This run uses the IHP SG13G2 PDK with a modified .lib file. The gates' delay, capacitance and power values were changed, so the results differ from those of the original IHP SG13G2. The other PDK files (.lef, .gds, wire RC) are unchanged.

**src/rtl/cpu_pkg.sv**
```systemverilog
// Shared fetch-stage types and constants.
// Imported by the instruction fetch unit.
package cpu_pkg;

  typedef enum logic [1:0] {
    IDLE    = 2'd0,
    REQ     = 2'd1,
    HOLD    = 2'd2,
    DISCARD = 2'd3
  } fetch_state_t;

  localparam logic [31:0] NOP_INSTR   = 32'h0000_0000;
  localparam int          OPCODE_MSB  = 31;
  localparam int          OPCODE_LSB  = 26;
  localparam logic [31:0] INSTR_BYTES = 32'd4;
  localparam logic [31:0] ALIGN_MASK  = 32'hFFFF_FFFC;

  function automatic logic [31:0] word_align(
    input logic [31:0] a
  );
    return a & ALIGN_MASK;
  endfunction

endpackage

```
**src/rtl/instr_fetch_unit.sv**
```systemverilog
// Instruction fetch: PC, imem req/ack handshake,
// one-word skid buffer and the IF/ID register.
module instr_fetch_unit
  import cpu_pkg::*;
#(
  parameter logic [31:0] RESET_PC = 32'h0000_0000
) (
  input  logic        clk,
  input  logic        reset,
  output logic        imem_req,
  output logic [31:0] imem_addr,
  input  logic        imem_ack,
  input  logic [31:0] imem_rdata,
  input  logic        stall,
  input  logic        branch_taken,
  input  logic [31:0] branch_target,
  output logic        id_valid,
  output logic [31:0] id_instr,
  output logic [31:0] id_pc_plus4,
  output logic [5:0]  id_opcode
);

  fetch_state_t state_q, state_d;
  logic [31:0]  pc_q, pc_d;
  logic [31:0]  req_addr_q, req_addr_d;
  logic [31:0]  buf_q, buf_d;
  logic [31:0]  buf_pc4_q, buf_pc4_d;
  logic         id_valid_q, id_valid_d;
  logic [31:0]  id_instr_q, id_instr_d;
  logic [31:0]  id_pc4_q, id_pc4_d;

  logic [31:0]  tgt;
  logic [31:0]  seq;

  assign tgt = word_align(branch_target);
  assign seq = req_addr_q + INSTR_BYTES;

  // Next-state, datapath updates and request output.
  always_comb begin
    state_d    = state_q;
    pc_d       = pc_q;
    req_addr_d = req_addr_q;
    buf_d      = buf_q;
    buf_pc4_d  = buf_pc4_q;
    id_valid_d = stall ? id_valid_q : 1'b0;
    id_instr_d = id_instr_q;
    id_pc4_d   = id_pc4_q;
    imem_req   = 1'b0;

    unique case (state_q)
      IDLE: begin
        state_d = REQ;
        if (branch_taken) begin
          pc_d       = tgt;
          req_addr_d = tgt;
        end
      end

      REQ: begin
        imem_req = 1'b1;
        if (branch_taken) begin
          pc_d = tgt;
          // With an ack the stale word is
          // dropped here; otherwise the old
          // request must still complete.
          if (imem_ack) begin
            req_addr_d = tgt;
          end else begin
            state_d = DISCARD;
          end
        end else if (imem_ack) begin
          pc_d       = seq;
          req_addr_d = seq;
          if (!id_valid_q || !stall) begin
            id_valid_d = 1'b1;
            id_instr_d = imem_rdata;
            id_pc4_d   = seq;
          end else begin
            buf_d     = imem_rdata;
            buf_pc4_d = seq;
            state_d   = HOLD;
          end
        end
      end

      HOLD: begin
        if (branch_taken) begin
          pc_d       = tgt;
          req_addr_d = tgt;
          state_d    = REQ;
        end else if (!stall) begin
          id_valid_d = 1'b1;
          id_instr_d = buf_q;
          id_pc4_d   = buf_pc4_q;
          state_d    = REQ;
        end
      end

      DISCARD: begin
        imem_req = 1'b1;
        if (branch_taken) begin
          pc_d = tgt;
        end
        // Newest target (possibly this
        // cycle's) becomes the next fetch.
        if (imem_ack) begin
          req_addr_d = pc_d;
          state_d    = REQ;
        end
      end

      default: begin
        state_d = IDLE;
      end
    endcase

    if (branch_taken) begin
      id_valid_d = 1'b0;
    end
  end

  // State and datapath registers.
  always_ff @(posedge clk or posedge reset) begin
    if (reset) begin
      state_q    <= IDLE;
      pc_q       <= RESET_PC;
      req_addr_q <= RESET_PC;
      buf_q      <= NOP_INSTR;
      buf_pc4_q  <= '0;
      id_valid_q <= 1'b0;
      id_instr_q <= NOP_INSTR;
      id_pc4_q   <= '0;
    end else begin
      state_q    <= state_d;
      pc_q       <= pc_d;
      req_addr_q <= req_addr_d;
      buf_q      <= buf_d;
      buf_pc4_q  <= buf_pc4_d;
      id_valid_q <= id_valid_d;
      id_instr_q <= id_instr_d;
      id_pc4_q   <= id_pc4_d;
    end
  end

  assign imem_addr   = req_addr_q;
  assign id_valid    = id_valid_q;
  assign id_instr    = id_instr_q;
  assign id_pc_plus4 = id_pc4_q;
  assign id_opcode   =
    id_instr_q[OPCODE_MSB:OPCODE_LSB];

endmodule
```
**config.mk**
```make
export PLATFORM = ihp-sg13g2
export DESIGN_NAME = instr_fetch_unit
export DESIGN_NICKNAME = d
export VERILOG_FILES = /design/src/rtl/cpu_pkg.sv /design/src/rtl/instr_fetch_unit.sv
export SDC_FILE = /design/constraint.sdc
export NUM_CORES = 1
export LEC_CHECK = 0
export BUFFER_PORTS_ARGS = -buffer_cell sg13g2_buf_2
export CAP_MARGIN = 15
export CORE_ASPECT_RATIO = 1.5
export CORE_MARGIN = 30
export CORE_UTILIZATION = 53
export DETAILED_ROUTE_END_ITERATION = 10
export LIB_FILES = /design/modified/sg13g2_stdcell_typ_1p20V_25C.lib
export MAX_ROUTING_LAYER = Metal4
export PLACE_DENSITY = 0.88
export SYNTH_ARGS = -nofsm -noshare
export SYNTH_HDL_FRONTEND = slang
export SYNTH_SLANG_ARGS = --single-unit
```
**constraint.sdc**
```tcl
create_clock -name clk -period 7.6 [get_ports clk]
set_clock_uncertainty 0.15 [all_clocks]
set_input_delay 1.52 -clock clk [delete_from_list [all_inputs] [get_ports clk]]
set_output_delay 1.52 -clock clk [all_outputs]
set_load 0.05 [all_outputs]
```
**ihp-sg13g2_excerpts/config.mk**
```make
# Some lines of ihp-sg13g2/config.mk
# The design's config.mk overrides what is set with ?=.
export DONT_USE_CELLS += \
sg13g2_lgcp_1 \
sg13g2_sighold \
sg13g2_slgcp_1 \
sg13g2_dfrbp_2
export IO_PLACER_V ?= Metal2
export IO_PLACER_H ?= Metal3
export MIN_ROUTING_LAYER    ?= Metal2
export MAX_ROUTING_LAYER    ?= Metal5
```
**ihp-sg13g2_excerpts/tech.lef**
```lef
# Some lines of ihp-sg13g2/lef/sg13g2_tech.lef
LAYER Metal2
  TYPE ROUTING ;
  DIRECTION VERTICAL ;
  PITCH 0.48 ;
  WIDTH 0.20 ;
END Metal2
LAYER Metal3
  TYPE ROUTING ;
  DIRECTION HORIZONTAL ;
  PITCH 0.42 ;
  WIDTH 0.20 ;
END Metal3
LAYER Metal4
  TYPE ROUTING ;
  DIRECTION VERTICAL ;
  PITCH 0.48 ;
  WIDTH 0.20 ;
END Metal4
LAYER Metal5
  TYPE ROUTING ;
  DIRECTION HORIZONTAL ;
  PITCH 0.42 ;
  WIDTH 0.20 ;
END Metal5
# Some lines of ihp-sg13g2/lef/sg13g2_stdcell.lef
SITE CoreSite
  CLASS CORE ;
  SIZE 0.48 BY 3.78 ;
END CoreSite
```
**ihp-sg13g2_excerpts/setRC.tcl**
```tcl
# Some lines of ihp-sg13g2/setRC.tcl
# kohm/um and pF/um, for estimates until the routed wires are extracted.
set_layer_rc -layer Metal2 -resistance 2.53519E-03 -capacitance 1.69121E-04
set_layer_rc -layer Metal3 -resistance 1.54329E-03 -capacitance 1.82832E-04
set_layer_rc -layer Metal4 -resistance 6.31424E-04 -capacitance 1.66454E-04
set_layer_rc -layer Metal5 -resistance 6.84051E-04 -capacitance 8.57431E-05
set_wire_rc -signal -resistance 2.07259E-03 -capacitance 1.73072E-04
set_wire_rc -clock -resistance 2.48603E-03 -capacitance 1.44812E-04
```
**ihp-sg13g2_excerpts/modified/cells.lib**
```liberty
/* modified .lib (not the original values) */
/* Excerpt of the modified library that the flow read. Cells: for some kinds of gate, the type with
   the most total area after synthesis (run 1). It also covers part of the worst setup path after
   synthesis (run 1). Delay tables are given for some arcs of that path, cut to the rows and columns
   near its slews and loads. Of an arc's conditions, only those that set its delay on the path are
   kept. Further tables are examples, with their first few index points only. Everything else is
   left out. */
/* /design/modified/sg13g2_stdcell_typ_1p20V_25C.lib (modified) */
library (sg13g2_stdcell_typ_1p20V_25C) {
  delay_model : table_lookup;
  capacitive_load_unit (1,pf);
  leakage_power_unit : "1pW";
  time_unit : "1ns";
  voltage_unit : "1V";
  nom_voltage : 1.2;
  power_lut_template (POWER_7x7ds1) {
    variable_1 : input_transition_time;
    variable_2 : total_output_net_capacitance;
  }
  lu_table_template (TIMING_DELAY_7x7ds1) {
    variable_1 : input_net_transition;
    variable_2 : total_output_net_capacitance;
  }
  power_lut_template (passive_POWER_7x1ds1) {
    variable_1 : input_transition_time;
  }
  cell (sg13g2_a21oi_1) {
    area : 9.072;
    cell_leakage_power : 137.372;
    pin (Y) {
      direction : "output";
      function : "!((A1*A2)+B1)";
    }
    pin (A1) {
      direction : "input";
      capacitance : 0.00367698;
    }
    pin (A2) {
      direction : "input";
      capacitance : 0.00372038;
    }
    pin (B1) {
      direction : "input";
      capacitance : 0.00351151;
    }
  }
  cell (sg13g2_a22oi_1) {
    area : 10.8486;
    pin (Y) {
      direction : "output";
      function : "!((A1*A2)+(B1*B2))";
      timing () {
        related_pin : "A1";
        timing_sense : negative_unate;
        timing_type : combinational;
        when : "(A2 * B1)";
        cell_fall (TIMING_DELAY_7x7ds1) {
          index_1 ("0.0966, 0.174, 0.3294, 0.6408");
          index_2 ("0.001, 0.0234, 0.039");
          values ( \
            "0.0928252, 0.221685, 0.300493", \
            "0.117689, 0.267325, 0.350101", \
            "0.1527, 0.340157, 0.436285", \
            "0.201614, 0.449405, 0.569943" \
          );
        }
      }
    }
    pin (A1) {
      direction : "input";
      capacitance : 0.0037864;
    }
    pin (A2) {
      direction : "input";
      capacitance : 0.00377674;
    }
    pin (B1) {
      direction : "input";
      capacitance : 0.0037062;
    }
    pin (B2) {
      direction : "input";
      capacitance : 0.00367878;
    }
  }
  cell (sg13g2_and2_1) {
    area : 9.072;
    cell_leakage_power : 277.972;
    pin (X) {
      direction : "output";
      function : "(A*B)";
      timing () {
        related_pin : "A";
        timing_sense : positive_unate;
        timing_type : combinational;
        cell_rise (TIMING_DELAY_7x7ds1) {
          index_1 ("0.0186, 0.0966, 0.174");
          index_2 ("0.001, 0.0234, 0.039");
          values ( \
            "0.0669605, 0.136433, 0.180573", \
            "0.0994721, 0.169927, 0.213991", \
            "0.120807, 0.192097, 0.236388" \
          );
        }
      }
    }
    pin (A) {
      direction : "input";
      capacitance : 0.00292394;
    }
    pin (B) {
      direction : "input";
      capacitance : 0.00291654;
    }
  }
  cell (sg13g2_buf_1) {
    area : 7.2576;
    cell_leakage_power : 249.316;
    pin (X) {
      direction : "output";
      function : "A";
      timing () {
        related_pin : "A";
        timing_sense : positive_unate;
        timing_type : combinational;
        cell_rise (TIMING_DELAY_7x7ds1) {
          index_1 ("0.0186, 0.0966");
          index_2 ("0.001, 0.0234, 0.039");
          values ( \
            "0.0601381, 0.139531, 0.192258", \
            "0.100399, 0.180566, 0.233379" \
          );
        }
      }
    }
    pin (A) {
      direction : "input";
      capacitance : 0.00208232;
    }
  }
  cell (sg13g2_buf_2) {
    area : 9.072;
    pin (X) {
      direction : "output";
      function : "A";
      timing () {
        related_pin : "A";
        timing_sense : positive_unate;
        timing_type : combinational;
        cell_rise (TIMING_DELAY_7x7ds1) {
          index_1 ("0.0186, 0.0966, 0.174");
          index_2 ("0.001, 0.0468, 0.078");
          values ( \
            "0.0678426, 0.152704, 0.20566", \
            "0.113145, 0.199315, 0.252212", \
            "0.142457, 0.230419, 0.283398" \
          );
        }
      }
    }
    pin (A) {
      direction : "input";
      capacitance : 0.00240972;
    }
  }
  cell (sg13g2_dfrbpq_1) {
    area : 48.9888;
    cell_leakage_power : 781.089;
    pin (Q) {
      direction : "output";
      function : "IQ";
      timing () {
        related_pin : "CLK";
        timing_sense : non_unate;
        timing_type : rising_edge;
        cell_rise (TIMING_DELAY_7x7ds1) {
          index_1 ("0.0186, 0.0966, 0.174");
          index_2 ("0.001, 0.0234, 0.039");
          values ( \
            "0.173506, 0.245927, 0.294008", \
            "0.21521, 0.288269, 0.336479", \
            "0.243703, 0.316628, 0.364825" \
          );
        }
      }
    }
    pin (CLK) {
      direction : "input";
      capacitance : 0.00282507;
      internal_power () {
        rise_power (passive_POWER_7x1ds1) {
          index_1 ("0.0186, 0.0966, 0.174");
          values ( \
            "0.00817463, 0.00788877, 0.00790831" \
          );
        }
      }
    }
    pin (D) {
      direction : "input";
      capacitance : 0.00144801;
    }
    pin (RESET_B) {
      direction : "input";
      capacitance : 0.00518839;
    }
    ff (IQ,IQN) {
      clear : "RESET_B'";
      clocked_on : "CLK";
      next_state : "D";
    }
  }
  cell (sg13g2_inv_1) {
    area : 5.4432;
    cell_leakage_power : 78.754;
    pin (Y) {
      direction : "output";
      function : "!(A)";
      timing () {
        related_pin : "A";
        timing_sense : negative_unate;
        timing_type : combinational;
        cell_rise (TIMING_DELAY_7x7ds1) {
          index_1 ("0.0186, 0.0966");
          index_2 ("0.001, 0.0234");
          values ( \
            "0.0261172, 0.107819", \
            "0.0505884, 0.161771" \
          );
        }
      }
    }
    pin (A) {
      direction : "input";
      capacitance : 0.00295347;
    }
  }
  cell (sg13g2_mux2_1) {
    area : 18.144;
    cell_leakage_power : 529.629;
    pin (X) {
      direction : "output";
      function : "(!S*A0)+(S*A1)";
      timing () {
        related_pin : "A0";
        timing_sense : positive_unate;
        timing_type : combinational;
        cell_rise (TIMING_DELAY_7x7ds1) {
          index_1 ("0.0186, 0.0966, 0.174");
          index_2 ("0.001, 0.0234");
          values ( \
            "0.099536, 0.188509", \
            "0.144279, 0.233672", \
            "0.174726, 0.265244" \
          );
        }
      }
      internal_power () {
        related_pin : "S";
        rise_power (POWER_7x7ds1) {
          index_1 ("0.0186, 0.0966");
          index_2 ("0.001, 0.0234, 0.039");
          values ( \
            "0.0061722, 0.00643101, 0.00644971", \
            "0.00611009, 0.00635578, 0.00639549" \
          );
        }
      }
    }
    pin (A0) {
      direction : "input";
      capacitance : 0.00264152;
    }
    pin (A1) {
      direction : "input";
      capacitance : 0.00274038;
    }
    pin (S) {
      direction : "input";
      capacitance : 0.00479779;
    }
  }
  cell (sg13g2_nand2_1) {
    area : 7.2576;
    cell_leakage_power : 106.432;
    pin (Y) {
      direction : "output";
      function : "!(A*B)";
      timing () {
        related_pin : "A";
        timing_sense : negative_unate;
        timing_type : combinational;
        cell_rise (TIMING_DELAY_7x7ds1) {
          index_1 ("0.0186, 0.0966");
          index_2 ("0.001, 0.0234");
          values ( \
            "0.0243083, 0.0929405", \
            "0.046765, 0.138579" \
          );
        }
      }
    }
    pin (A) {
      direction : "input";
      capacitance : 0.00363627;
    }
    pin (B) {
      direction : "input";
      capacitance : 0.00375243;
    }
  }
  cell (sg13g2_nor2_1) {
    area : 7.2576;
    cell_leakage_power : 143.458;
    pin (Y) {
      direction : "output";
      function : "!(A+B)";
      timing () {
        related_pin : "A";
        timing_sense : negative_unate;
        timing_type : combinational;
        cell_rise (TIMING_DELAY_7x7ds1) {
          index_1 ("0.0186, 0.0966");
          index_2 ("0.001, 0.0234");
          values ( \
            "0.0503375, 0.2075", \
            "0.0787327, 0.244848" \
          );
        }
      }
    }
    pin (A) {
      direction : "input";
      capacitance : 0.00337515;
    }
    pin (B) {
      direction : "input";
      capacitance : 0.00324016;
    }
  }
  cell (sg13g2_o21ai_1) {
    area : 9.072;
    cell_leakage_power : 205.157;
    pin (Y) {
      direction : "output";
      function : "!((A1+A2)*B1)";
      timing () {
        related_pin : "B1";
        timing_sense : negative_unate;
        timing_type : combinational;
        when : "(!A1 * A2)";
        cell_rise (TIMING_DELAY_7x7ds1) {
          index_1 ("0.0186, 0.0966, 0.174");
          index_2 ("0.001, 0.0234");
          values ( \
            "0.0395791, 0.156833", \
            "0.0754879, 0.222357", \
            "0.0943936, 0.27701" \
          );
        }
      }
      internal_power () {
        related_pin : "B1";
        rise_power (POWER_7x7ds1) {
          index_1 ("0.0186, 0.0966, 0.174");
          index_2 ("0.001, 0.0234, 0.039");
          values ( \
            "0.00188149, 0.00245205, 0.00244358", \
            "0.0017111, 0.00218983, 0.00223313", \
            "0.00187584, 0.00202912, 0.00218061" \
          );
        }
      }
    }
    pin (A1) {
      direction : "input";
      capacitance : 0.00316926;
    }
    pin (A2) {
      direction : "input";
      capacitance : 0.00314016;
    }
    pin (B1) {
      direction : "input";
      capacitance : 0.00301705;
    }
  }
  cell (sg13g2_or3_1) {
    area : 12.7008;
    cell_leakage_power : 168.254;
    pin (X) {
      direction : "output";
      function : "(A+B+C)";
      timing () {
        related_pin : "A";
        timing_sense : positive_unate;
        timing_type : combinational;
        cell_rise (TIMING_DELAY_7x7ds1) {
          index_1 ("0.0186, 0.0966, 0.174");
          index_2 ("0.001, 0.0234");
          values ( \
            "0.0845689, 0.173178", \
            "0.138129, 0.227255", \
            "0.174543, 0.265099" \
          );
        }
      }
    }
    pin (A) {
      direction : "input";
      capacitance : 0.00236075;
    }
    pin (B) {
      direction : "input";
      capacitance : 0.00230014;
    }
    pin (C) {
      direction : "input";
      capacitance : 0.0021868;
    }
  }
  cell (sg13g2_xnor2_1) {
    area : 14.5152;
    cell_leakage_power : 446.016;
    pin (Y) {
      direction : "output";
      function : "!(A^B)";
      timing () {
        related_pin : "A";
        timing_sense : non_unate;
        timing_type : combinational;
        cell_rise (TIMING_DELAY_7x7ds1) {
          index_1 ("0.0186, 0.0966");
          index_2 ("0.001, 0.0234, 0.039");
          values ( \
            "0.0788743, 0.270302, 0.400703", \
            "0.11881, 0.316945, 0.447875" \
          );
        }
      }
    }
    pin (A) {
      direction : "input";
      capacitance : 0.00725211;
    }
    pin (B) {
      direction : "input";
      capacitance : 0.00656392;
    }
  }
}
```
The following results are with the modified .lib, not the original.
**Use of the excerpt's cells after synthesis (run 1)**

Instances and area:

| cell type | count | total area (µm²) |
|---|---|---|
| dfrbpq_1 | 195 | 9552.8 |
| mux2_1 | 129 | 2340.6 |
| o21ai_1 | 106 | 961.6 |
| a21oi_1 | 70 | 635.0 |
| nor2_1 | 76 | 551.6 |
| nand2_1 | 63 | 457.2 |
| buf_1 | 49 | 355.6 |
| a22oi_1 | 31 | 336.3 |
| xnor2_1 | 19 | 275.8 |
| inv_1 | 45 | 244.9 |
| buf_2 | 25 | 226.8 |
| and2_1 | 14 | 127.0 |
| or3_1 | 1 | 12.7 |
| other types (18) | 156 | 1954.1 |
| all cells | 979 | 18032.1 |

**Slew, load and delay along the worst setup path after synthesis (run 1)**

OpenSTA, ideal clock, no wires.

- Path type: input to register
- Arrival at the input port: 1.5200 ns

Arc by arc:

| cell type | timing arc | edges | input slew (ns) | fanout | load (pF) | arc delay (ns) |
|---|---|---|---|---|---|---|
| buf_1 | A->X | rise->rise | 0.0000 | 4 | 0.0116 | 0.0880 |
| buf_2 | A->X | rise->rise | 0.0682 | 10 | 0.0295 | 0.1499 |
| buf_2 | A->X | rise->rise | 0.0864 | 10 | 0.0300 | 0.1616 |
| buf_2 | A->X | rise->rise | 0.0880 | 10 | 0.0327 | 0.1677 |
| buf_1 | A->X | rise->rise | 0.0943 | 10 | 0.0376 | 0.2274 |
| a22oi_1 | A1->Y | rise->fall | 0.1949 | 1 | 0.0029 | 0.1357 |
| o21ai_1 | B1->Y | fall->rise | 0.0906 | 1 | 0.0014 | 0.0756 |

- Data arrival time: 2.5259 ns
- Required time: 7.2859 ns
- Setup slack: 4.7600 ns

The following results are with the modified .lib, not the original.
==> impl_results.md, run 1 <==
* Post-placement cell count at 1169
* Placer Congestion at 0.672
* Hold path depth at 2
* Tapcells at 0
* Number of CTS-inserted buffers at between 40 and 50
* Metal3 routed wirelength at 16700 µm
* Fin. Hold Viols at 0
* Syn avg cell area at roughly 18 µm²
* Largest family of logic cells by synthesized area: compound AO/OA/AOI/OAI gates
* Lkg Pwr at roughly 1800 nW
* Global-route wire length before repair at about 60000 µm
* Setup Crit Path Kind: input port to flop
* Cell taking the most area after synthesis: dfrbpq_1
* Filler cells at between 1500 and 2000
* Mapped Cells at 979
* Area occupied by multi-input gates at just over 0.007 mm²
* Startpoint type of the worst setup path: input port
* Status: complete, but fails checks
* Sw power at approximately 0.85 mW
* Tot Pwr at about 2.7 mW
* Clock Tree Buf Depth at 3
* Cell Int Power at 1.87 mW
* Share of power burned in registers at between 40% and 50%
* Drt pass-1 iters at 4
* Mux cell area share after synthesis at roughly 13%
* Worst-margin pin slew at around 0.7 ns
* CTS tree: built
* Final period util at between 40% and 50%
* Initial drt markers at ~560
* Register Area at between 0.009 and 0.01 mm²
* Final net count at ~1300
* Clock latency on the worst-skew pair at 0.45 ns
* Setup crit end kind: flop
* Die area at about 0.060 mm²
* Placeable core area at 0.0335 mm²
* DR top layer: Metal4
* Die width at about 210 µm
* Final Non-Filler Cells at approximately 1200
* Hold_buf cts at 0
* Share of the synthesized area in the top cell type at 53.0%
* Metal4 WL at about 2600 µm
* WL per Instance at roughly 33 µm
* Synth-to-Final Area Change at 16.0%
* CP Data Arrival Time at 3.93 ns
* Final Max Tran Viols at 0
* N_diodes at 0
* GRT Total Usage at between 10% and 20%
* Clock sink total at just under 200
* Comb power frac at a little under a quarter
* FP Rows at 59
* Switching Fraction at a little under a third
* DR vias at 8202
* CP required at 7.74 ns
* Avg Vias per Cell at roughly 6.7
* DRT Wirelength at 39900 µm
* Unrepaired setup endpoints after global routing: no
* Commonest non-fill, non-tap cell in the layout: dfrbpq_1
* CTS resizes at 0
* Failing checks: fanout limit
* CTS root buf: buf_8
* R2R Setup Slk at 4.61 ns
* Routed length on Metal2 at approximately 20000 µm
* Fraction of layout cells with a size suffix above 1 at a little under a fifth
* Total grt overflow at 0
* Total setup buffers inserted after CTS at 0
* Max-fanout violation count at 1
* Die height at 286 µm
* Antenna violations before repair at 0
* Reg-to-reg startpoint: state_q[0]$_DFFE_PP0P_
* Fraction of the mapped netlist area in compound gates at about an eighth
* FMAX at about 260 MHz
* Clock power share at 27.9%
* Worst Path Max Fanout at 8
* Post-layout minimum cycle time at roughly 3.8 ns
* Top cells by area, synth: dfrbpq_1 53%, mux2_1 13%, o21ai_1 5.3%
* Most frequent cells in the layout: 195 x dfrbpq_1, 170 x buf_2, 129 x mux2_1, 114 x buf_1, 106 x o21ai_1
* Routed Antenna Nets at 0
* Yosys reg bits at around 200
* Remaining DRCs at 0
* RR Endpoint: id_instr[23]$_DFFE_PP0P_
* Ports at around 170
* XOR/XNOR Fraction of Synth Area at under 10%
* Final Setup Violations at 0
* Clock slew at reported path FFs at approximately 0.030 ns
* Worst Hold End: id_pc_plus4[5]$_DFFE_PP0P_
* Pwr dens at about 130 mW/mm²
* H-tree depth at 5
* Tightest Hold Check Type: flop to flop
* Hold path start: id_pc_plus4[5]$_DFFE_PP0P_
* Mapped Area at about 0.018 mm²
* Slew headroom at 71.9%
* Initial core utilization at 53.8%
* R2R cell count at 9
* Vias in the first global route at slightly above 8000
* YS warnings at 1
* Mapped Nets at between 1000 and 1500
* IO Port Bufs at 170
* Register area share after synthesis at 53.0%
* Final setup TNS at 0 ns
* Post-synth cell types at 31
* HPWL after detailed placement at around 31000 µm
* Simple-Gate Fraction of Synth Area at between 10% and 20%
* Number of max-cap violations at 0
* Largest net degree at the start of global routing at 17
* Worst VDD drop at 1.70 mV
## cell families after synthesis
kind of cell    count (synthesis)
simple gates                  247
compound gates                240
flops                         195
buf+inv                       139
mux                           129
xor+xnor                       29
## state kept, by name, summed over array words and instances, names as in the netlist
register	cells
imem_addr	32
buf_q	32
state_q	2
id_valid	1
id_pc_plus4	32
pc_q	32
id_instr	32
buf_pc4_q	32
## metrics by stage
step | worst slack [ns] | utilization [%] | hold slack (ns) | area (µm²)
floorplan | 1.35 | - | 0.177 | 18000
global placement | 3.49 | 57.9 | 0.172 | 19400
detailed placement | 3.43 | 57.9 | 0.179 | 19400
CTS | 3.89 | 62.4 | 0.190 | 20900
global route | 3.71 | 62.4 | 0.210 | 20900
finish | 3.81 | 62.4 | 0.183 | 20900
## Yosys cell counts (all sizes together)
cell / n
a22oi: 31
or2: 1
buf: 94
nand2b: 15
nand2: 63
o21ai: 106
nand3b: 2
and4: 6
nor2: 77
nand3: 18
or3: 1
mux2: 129
xor2: 10
and2: 14
and3: 3
nor3: 7
xnor2: 19
nor4: 5
a221oi: 17
a21oi: 70
a21o: 16
dfrbpq: 195
nor2b: 23
nand4: 12
inv: 45
## routing by layer
layer | up-vias | global-route usage (%)
Metal1 | 4028 | -
Metal2 | 3854 | 22.8
Metal3 | 320 | 12.8
Metal4 | 0 | 0.649
Metal5 | - | -
## layout make-up
cell class	instances	share of cell area, %
sequential	195	45.7
multi-input combinational	645	34.6
timing repair buffer	284	11.3
clock buffer	49	7.19
inverter	45	1.17
clock inverter	3	0.0781
## worst max-delay path: stages
cell	delay, ns
buf_2	0.10
buf_1	0.21
buf_1	0.27
buf_1	0.27
buf_1	0.28
buf_1	0.25
nand3b_1	0.17
buf_1	0.24
a21o_1	0.15
o21ai_1	0.15
a21o_1	0.20
a22oi_1	0.12
## power groups by stage
stage	registers, mW	clock network, mW	logic (mW)
finish	1.35	0.762	0.618
global route	1.37	0.808	0.667
CTS	1.35	0.766	0.623
detailed placement	1.36	0	0.616
global placement	1.35	0	0.604
floorplan	1.54	0	0.253
## worst max-delay path by stage
stage          slack, ns    startpoint                         to
6_report            3.81  branch_taken  imem_addr[10]$_DFFE_PP0P_
2_1_floorplan       1.35         reset   buf_pc4_q[0]$_DFFE_PP0P_
4_1_cts             3.89  branch_taken  imem_addr[10]$_DFFE_PP0P_
3_5_place_dp        3.43  branch_taken  imem_addr[10]$_DFFE_PP0P_
5_1_grt             3.71  branch_taken  imem_addr[10]$_DFFE_PP0P_
3_3_place_gp        3.49  branch_taken  imem_addr[10]$_DFFE_PP0P_
Power figures use the tool's default switching activity.
==> inputs of run 2 (changes only) <==
--- a/config.mk
+++ b/config.mk
@@ -5,15 +5,16 @@
 export SDC_FILE = /design/constraint.sdc
 export NUM_CORES = 1
 export LEC_CHECK = 0
+export ABC_AREA = 1
 export BUFFER_PORTS_ARGS = -buffer_cell sg13g2_buf_2
 export CAP_MARGIN = 15
 export CORE_ASPECT_RATIO = 1.5
 export CORE_MARGIN = 30
-export CORE_UTILIZATION = 53
+export CORE_UTILIZATION = 52
 export DETAILED_ROUTE_END_ITERATION = 10
 export LIB_FILES = /design/modified/sg13g2_stdcell_typ_1p20V_25C.lib
 export MAX_ROUTING_LAYER = Metal4
-export PLACE_DENSITY = 0.88
+export PLACE_DENSITY = 0.9
 export SYNTH_ARGS = -nofsm -noshare
 export SYNTH_HDL_FRONTEND = slang
 export SYNTH_SLANG_ARGS = --single-unit
==> constraint.sdc (replaced) <==
create_clock -name clk -period 3.3 [get_ports clk]
set_clock_uncertainty 0.15 [all_clocks]
set_input_delay 0.66 -clock clk [delete_from_list [all_inputs] [get_ports clk]]
set_output_delay 0.66 -clock clk [all_outputs]
set_load 0.05 [all_outputs]
The following results are with the modified .lib, not the original.
==> impl_results.md, run 2 <==
* Vias in the first global route at 8941 (+9.3%)
* Clock sink total at 195 (unchanged)
* Top_reg_cell synth: dfrbpq_1
* Most frequent cells in the layout: 202 x inv_1, 195 x dfrbpq_1, 181 x nand2_1, 174 x buf_2, 173 x o21ai_1
* Clock latency on the worst-skew pair at 0.45 ns (about the same)
* CTS root buf: buf_8
* CTS tree: built
* Routed Antenna Nets at 0 (unchanged)
* Clock slew at reported path FFs at 0.04 ns (about the same)
* Synth-to-Final Area Change at 19.0%
* Final period util at roughly nine tenths
* Antenna violations before repair at 0 (unchanged)
* Commonest non-fill, non-tap cell in the layout: inv_1
* Hold path depth at 2 (unchanged)
* R2R cell count at 15 (+6)
* Global-route wire length before repair at 62800 µm (+4.2%)
* GRT Total Usage at 12.0% (-0.12 points)
* Most frequent cell on the critical path: nand4_1
* Critical path's slowest cell: nor3_2
* Top cells by area, synth: dfrbpq_1 52%, o21ai_1 8.6%, nand2_1 7.2%
* Fin. Hold Viols at 0 (unchanged)
* Avg Vias per Cell at 6.26 (-6.8%)
* Final setup TNS at 0 ns (unchanged)
* Metal3 routed wirelength at 17300 µm (+3.2%)
* Most common cell in the synthesized netlist: inv_1
* H-tree depth at 5 (unchanged)
* DRT Wirelength at 41800 µm (+5.0%)
* Cell taking the most area after synthesis: dfrbpq_1
* Fraction of layout cells with a size suffix above 1 at 15.6% (-2.5 points)
* Register area share after synthesis at 52.2% (-0.76 points)
* Metal4 WL at 2700 µm (+4.1%)
* YS warnings at 1 (unchanged)
* FP Rows at 60 (+1.7%)
* FMAX at ~330 MHz
* HPWL after detailed placement at 32800 µm (+4.9%)
* Unrepaired setup endpoints after global routing: no
* Final Max Tran Viols at 0 (unchanged)
* Slew headroom at 82.2% (+10 points)
* Mapped Cells at 1225 (+25%)
* Clock Tree Buf Depth at 3 (unchanged)
* Largest net degree at the start of global routing at 17 (unchanged)
* Failing checks: fanout limit
* Cells along the critical path: nand2_2 > nor2b_2 > nand4_1 > buf_2 > nor2b_2 > nand4_1 > nor3_2 > nand4_1 > buf_1 > nor2b_2 > nand4_1 > nand2_1 > nand2_1 > a21oi_1 > nand2b_1
* Mapped Nets at 1294 (+23%)
* IO Port Bufs at 170 (unchanged)
* Startpoint type of the worst setup path: flop
* Lkg Pwr at 1770 nW (-0.23%)
* R2R Setup Slk at 0.30 ns (-4.31 ns)
* Number of CTS-inserted buffers at 49 (unchanged)
* Crit-path max cell delay at 0.27 ns (about the same)
* Die width at 213 µm (+1.2%)
* Mapped Area at 0.0183 mm² (+1.5%)
* N_diodes at 0 (unchanged)
* Initial core utilization at 52.9% (-0.97 points)
* Initial drt markers at 671 (+20%)
* Placeable core area at 0.0346 mm² (+3.3%)
* Tapcells at 0 (unchanged)
* Share of the synthesized area in the top cell type at 52.2% (-0.76 points)
* WL per Instance at 27.8 µm (-15%)
* Ports at 173 (unchanged)
* Post-placement cell count at 1450 (+24%)
* Yosys reg bits at 195 (unchanged)
* Final net count at 1576 (+22%)
* Post-layout minimum cycle time at 3.00 ns
* Status: complete, but fails checks
* Final Non-Filler Cells at 1508 (+24%)
* Syn avg cell area at 14.9 µm² (-19%)
* Remaining DRCs at 0 (unchanged)
* Routed length on Metal2 at 21900 µm (+6.6%)
* Placer Congestion at 0.666 (-0.94%)
* Worst-margin pin slew at 0.445 ns (-0.259 ns)
* Post-synth cell types at 28 (-9.7%)
* Pwr dens at 424 mW/mm² (+230%)
* CP Data Arrival Time at 3.17 ns (-0.76 ns)
* Setup Crit Path Kind: flop to flop
* Setup crit end kind: flop
* Die area at 0.0618 mm² (+2.6%)
* CP required at 3.47 ns (-4.27 ns)
* Drt pass-1 iters at 4 (unchanged)
* Worst VDD drop at 7.90 mV (+370%)
* Max-fanout violation count at 1 (unchanged)
* DR vias at 9445 (+15%)
* Most frequent cells after synthesis: 200 x inv_1, 195 x dfrbpq_1, 181 x nand2_1
* Final Setup Violations at 0 (unchanged)
* Die height at 290 µm (+1.3%)
* Total grt overflow at 0 (unchanged)
* Tightest Hold Check Type: flop to flop
* Number of max-cap violations at 0 (unchanged)
* Worst Path Max Fanout at 5 (-3)
[run 2: cell count changes in the layout (fill, tap and decap cells not counted), sizes merged, moves of 13 or more]
| cell | delta |
|---|---|
| a221oi | -13 |
| nor2b | -17 |
| mux2 | -88 |
| o21ai | +67 |
| buf | +30 |
| a21oi | +15 |
| nand2 | +122 |
| nand3 | +34 |
| a22oi | +19 |
| inv | +155 |
[run 2: cell type report]
type | instances | area (µm²)
sequential | 195 | 9550
clock inverter | 3 | 16.3
multi-input combinational | 747 | 7020
clock buffer | 49 | 1500
fill | 1690 | 12800
timing repair buffer | 314 | 2590
inverter | 200 | 1090
[run 2: path summary, 6_finish.rpt]
path | startpoint | to
worst max register to register | imem_addr[3]$_DFFE_PP0P_ | id_pc_plus4[29]$_DFFE_PP0P_
min in group asynchronous | reset | buf_q[2]$_DFFE_PP0P_
max in group asynchronous | reset | state_q[0]$_DFFE_PP0P_
worst min-delay path | id_pc_plus4[27]$_DFFE_PP0P_ | id_pc_plus4[27]$_DFFE_PP0P_
worst max-delay path | imem_addr[3]$_DFFE_PP0P_ | id_pc_plus4[29]$_DFFE_PP0P_
worst min register to register | id_pc_plus4[27]$_DFFE_PP0P_ | id_pc_plus4[27]$_DFFE_PP0P_
[run 2: kinds of logic (layout without fill, tap and decap cells)]
family,Yosys count,after routing,synth area share (%)
AND/OR/NAND/NOR,362,362,15.8
buffers and inverters,283,566,9.43
XOR/XNOR,14,14,1.11
flip-flops,195,195,52.2
AO/OA/AOI/OAI,330,330,17.3
multiplexers,41,41,4.07
[run 2: critical path: cells and delay by family, from the launching register on]
| family | cells | cell delay (ns) |
|---|---|---|
| flip-flops | 1 | 0.26 |
| AO/OA/AOI/OAI | 1 | 0.12 |
| AND/OR/NAND/NOR | 12 | 1.99 |
| buffers and inverters | 2 | 0.34 |
[run 2: metal layers]
layer	share of wire [%]	GRT usage, %
Metal5	0	-
Metal4	6.5	0.370
Metal3	41	12.7
Metal2	52	22.9
[run 2: where the power goes]
group	total, mW	switching (mW)	internal, mW
Combinational	3.64	2.70	0.936
Sequential	3.84	0.436	3.41
Clock	1.76	0.705	1.05
[run 2: what timing repair did]
item / 4_1_cts / 5_1_grt
gates resized for setup: 0 / 1
hold buffers: 0 / 0
setup buffers: 0 / 6
endpoints found under the setup margin: 0 / 16
[run 2: stage by stage]
step	util, %	area, µm²	worst slack (ns)	hold WS (ns)	total power, mW
after floorplan	-	18300	0.0550	0.172	6.36
after global placement	58.4	20200	0.334	0.173	7.29
after detailed placement	58.4	20200	0.237	0.177	7.45
after CTS	62.8	21700	0.183	0.189	9.25
after global routing	62.9	21800	0.0520	0.202	9.76
final	62.9	21800	0.302	0.184	9.24
==> inputs of run 3 (changes only) <==
--- a/config.mk
+++ b/config.mk
@@ -10,11 +10,12 @@
 export CAP_MARGIN = 15
 export CORE_ASPECT_RATIO = 1.5
 export CORE_MARGIN = 30
-export CORE_UTILIZATION = 52
+export CORE_UTILIZATION = 53
+export CTS_BUF_LIST = sg13g2_buf_4 sg13g2_buf_8
+export CTS_CLUSTER_DIAMETER = 150
 export DETAILED_ROUTE_END_ITERATION = 10
 export LIB_FILES = /design/modified/sg13g2_stdcell_typ_1p20V_25C.lib
-export MAX_ROUTING_LAYER = Metal4
-export PLACE_DENSITY = 0.9
+export PLACE_DENSITY = 0.91
 export SYNTH_ARGS = -nofsm -noshare
 export SYNTH_HDL_FRONTEND = slang
 export SYNTH_SLANG_ARGS = --single-unit
The following results are with the modified .lib, not the original.
==> impl_results.md, run 3 (same netlist as run 2, synthesis figures left out) <==
* Startpoint type of the worst setup path: flop
* Number of max-cap violations at 0 (unchanged)
* WL per Instance at 26.5 µm (-4.6%)
* Drt pass-1 iters at 5 (+1)
* Initial core utilization at 53.4% (+0.50 points)
* R2R Setup Slk at 0.25 ns (-0.05 ns)
* Crit-path max cell delay at 0.31 ns (+0.04 ns)
* CTS tree: built
* Worst Hold End: id_pc_plus4[30]$_DFFE_PP0P_
* Fraction of layout cells with a size suffix above 1 at 15.8% (+0.21 points)
* Max-fanout violation count at 1 (unchanged)
* RR Endpoint: id_pc_plus4[29]$_DFFE_PP0P_
* Final setup TNS at 0 ns (unchanged)
* Failing checks: fanout limit
* Most frequent cells in the layout: 202 x inv_1, 195 x dfrbpq_1, 181 x nand2_1, 174 x buf_2, 173 x o21ai_1
* Total grt overflow at 0 (unchanged)
* DR vias at 9430 (-0.16%)
* Die width at 212 µm (-0.68%)
* Smallest hold slack at 0.187 ns (+0.00292 ns)
* Crit-path leading delay family: simple AND/OR/NAND/NOR gates
* Metal4 WL at 2790 µm (+3.4%)
* Critical path's slowest cell: nand4_1
* Hold path depth at 2 (unchanged)
* Cells along the critical path: nand2_2 > nor2b_2 > nand4_1 > nor2b_2 > nand4_1 > nor3_2 > buf_8 > nand4_1 > buf_1 > nor2b_2 > nand4_1 > nand2_1 > nand2_1 > a21oi_1 > nand2b_1
* Unrepaired setup endpoints after global routing: no
* Worst Path Max Fanout at 5 (unchanged)
* Placeable core area at 0.0343 mm² (-0.94%)
* HPWL after detailed placement at 32000 µm (-2.5%)
* Largest net degree at the start of global routing at 17 (unchanged)
* Routed length on Metal2 at 20200 µm (-7.6%)
* Routed Antenna Nets at 0 (unchanged)
* Die area at 0.0609 mm² (-1.4%)
* CP required at 3.40 ns (-0.07 ns)
* Clock sink total at 195 (unchanged)
* Slew headroom at 81.7% (-0.57 points)
* N_diodes at 0 (unchanged)
* Final Max Tran Viols at 0 (unchanged)
* Clock Tree Buf Depth at 3 (unchanged)
* Most frequent cell on the critical path: nand4_1
* R2R cell count at 15 (unchanged)
* Global-route wire length before repair at 60600 µm (-3.5%)
* Setup Crit Path Kind: flop to flop
* GRT Total Usage at 8.59% (-3.4 points)
* Tapcells at 0 (unchanged)
* Status: complete, but fails checks
* Final Setup Violations at 0 (unchanged)
* Fin. Hold Viols at 0 (unchanged)
* Remaining DRCs at 0 (unchanged)
* Tightest Hold Check Type: flop to flop
* FMAX at 328 MHz (-1.6%)
* Initial drt markers at 601 (-10%)
* H-tree depth at 5 (unchanged)
* Commonest non-fill, non-tap cell in the layout: inv_1
* Placer Congestion at 0.551 (-17%)
* Final Util at 62.7% (-0.17 points)
* Worst VDD drop at 5.92 mV (-25%)
* Reg-to-reg startpoint: imem_addr[3]$_DFFE_PP0P_
* Antenna violations before repair at 0 (unchanged)
* Setup crit end kind: flop
* Avg Vias per Cell at 6.23 (-0.49%)
* Final net count at 1581 (+0.32%)
* Clock latency on the worst-skew pair at 0.38 ns (-0.07 ns)
* Final period util at 92.3% (+1.4 points)
* Ports at 173 (unchanged)
* CP Data Arrival Time at 3.14 ns (-0.03 ns)
* CTS root buf: buf_8
* Synth-to-Final Area Change at 17.6%
* Worst-margin pin slew at 0.460 ns (+0.0144 ns)
* IO Port Bufs at 170 (unchanged)
* Die height at 288 µm (-0.75%)
* Vias in the first global route at 8967 (+0.29%)
* Clock slew at reported path FFs at 0.03 ns (about the same)
* Hold_buf cts at 0 (unchanged)
* Post-layout minimum cycle time at 3.05 ns (+0.0477 ns)
* FP Rows at 60 (unchanged)
* Pwr dens at 412 mW/mm² (-2.9%)
* Buf/Inv on CP at 2 (unchanged)
* Hold path start: id_pc_plus4[30]$_DFFE_PP0P_
* Lkg Pwr at 1750 nW (-0.77%)
* Number of CTS-inserted buffers at 49 (unchanged)
* Metal3 routed wirelength at 17000 µm (-1.2%)
* DRT Wirelength at 40100 µm (-4.3%)
-- run 3: cell types whose count changed in the layout (fill, tap and decap cells not counted), sizes merged --
cell  change
buf       +5
-- run 3: what timing repair did --
| item | in CTS | in global routing |
|---|---|---|
| setup buffers | 0 | 2 |
| gates resized for setup | 0 | 1 |
| endpoints found under the setup margin | 0 | 12 |
-- run 3: report_power, final --
group          switching (mW)  internal (mW)
sequential              0.419           3.41
clock                   0.642          0.795
combinational            2.66          0.942
total                    3.72           5.14
-- run 3: stage by stage --
stage / instance area [µm²] / cells / setup WS [ns] / power, mW
floorplan: 18300 / 1225 / 0.0550 / 6.36
global placement: 20300 / 1459 / 0.327 / 7.28
detailed placement: 20300 / 1459 / 0.217 / 7.42
CTS: 21500 / 1511 / 0.195 / 8.88
global route: 21500 / 1513 / 0.0224 / 9.38
finish: 21500 / 1513 / 0.254 / 8.87
-- run 3: routing by layer --
metal	global-route usage [%]	up-vias	share of wire, %
Metal1	-	4717	-
Metal2	22.6	4307	50
Metal3	12.7	406	43
Metal4	0.284	0	7.0
Metal5	0	-	0
-- run 3: worst register-to-register path, stage delays in order, from the launching register on --
cell	delay, ns
dfrbpq_1	0.26
nand2_2	0.10
nor2b_2	0.12
nand4_1	0.31
nor2b_2	0.18
nand4_1	0.26
nor3_2	0.18
buf_8	0.14
nand4_1	0.23
buf_1	0.21
nor2b_2	0.16
nand4_1	0.22
nand2_1	0.10
nand2_1	0.10
a21oi_1	0.11
nand2b_1	0.09
-- run 3: area by class of cell --
type	count	area [µm²]
clock buffers	49	1160
clock inverters	3	16.3
fillers	1658	12800
inverters	200	1090
multi-input cells	747	7020
flip-flops and latches	195	9550
repair buffers	319	2680
-- run 3: worst max path at each step --
stage,startpoint,to,slack [ns],cells after the start
2_1_floorplan,reset,buf_pc4_q[0]$_DFFE_PP0P_,0.06,1
3_3_place_gp,imem_addr[3]$_DFFE_PP0P_,id_pc_plus4[27]$_DFFE_PP0P_,0.33,12
3_5_place_dp,imem_addr[3]$_DFFE_PP0P_,id_pc_plus4[27]$_DFFE_PP0P_,0.22,12
4_1_cts,imem_addr[3]$_DFFE_PP0P_,id_pc_plus4[27]$_DFFE_PP0P_,0.19,12
5_1_grt,imem_addr[3]$_DFFE_PP0P_,pc_q[25]$_DFFE_PP0P_,0.02,16
6_report,imem_addr[3]$_DFFE_PP0P_,id_pc_plus4[29]$_DFFE_PP0P_,0.25,15
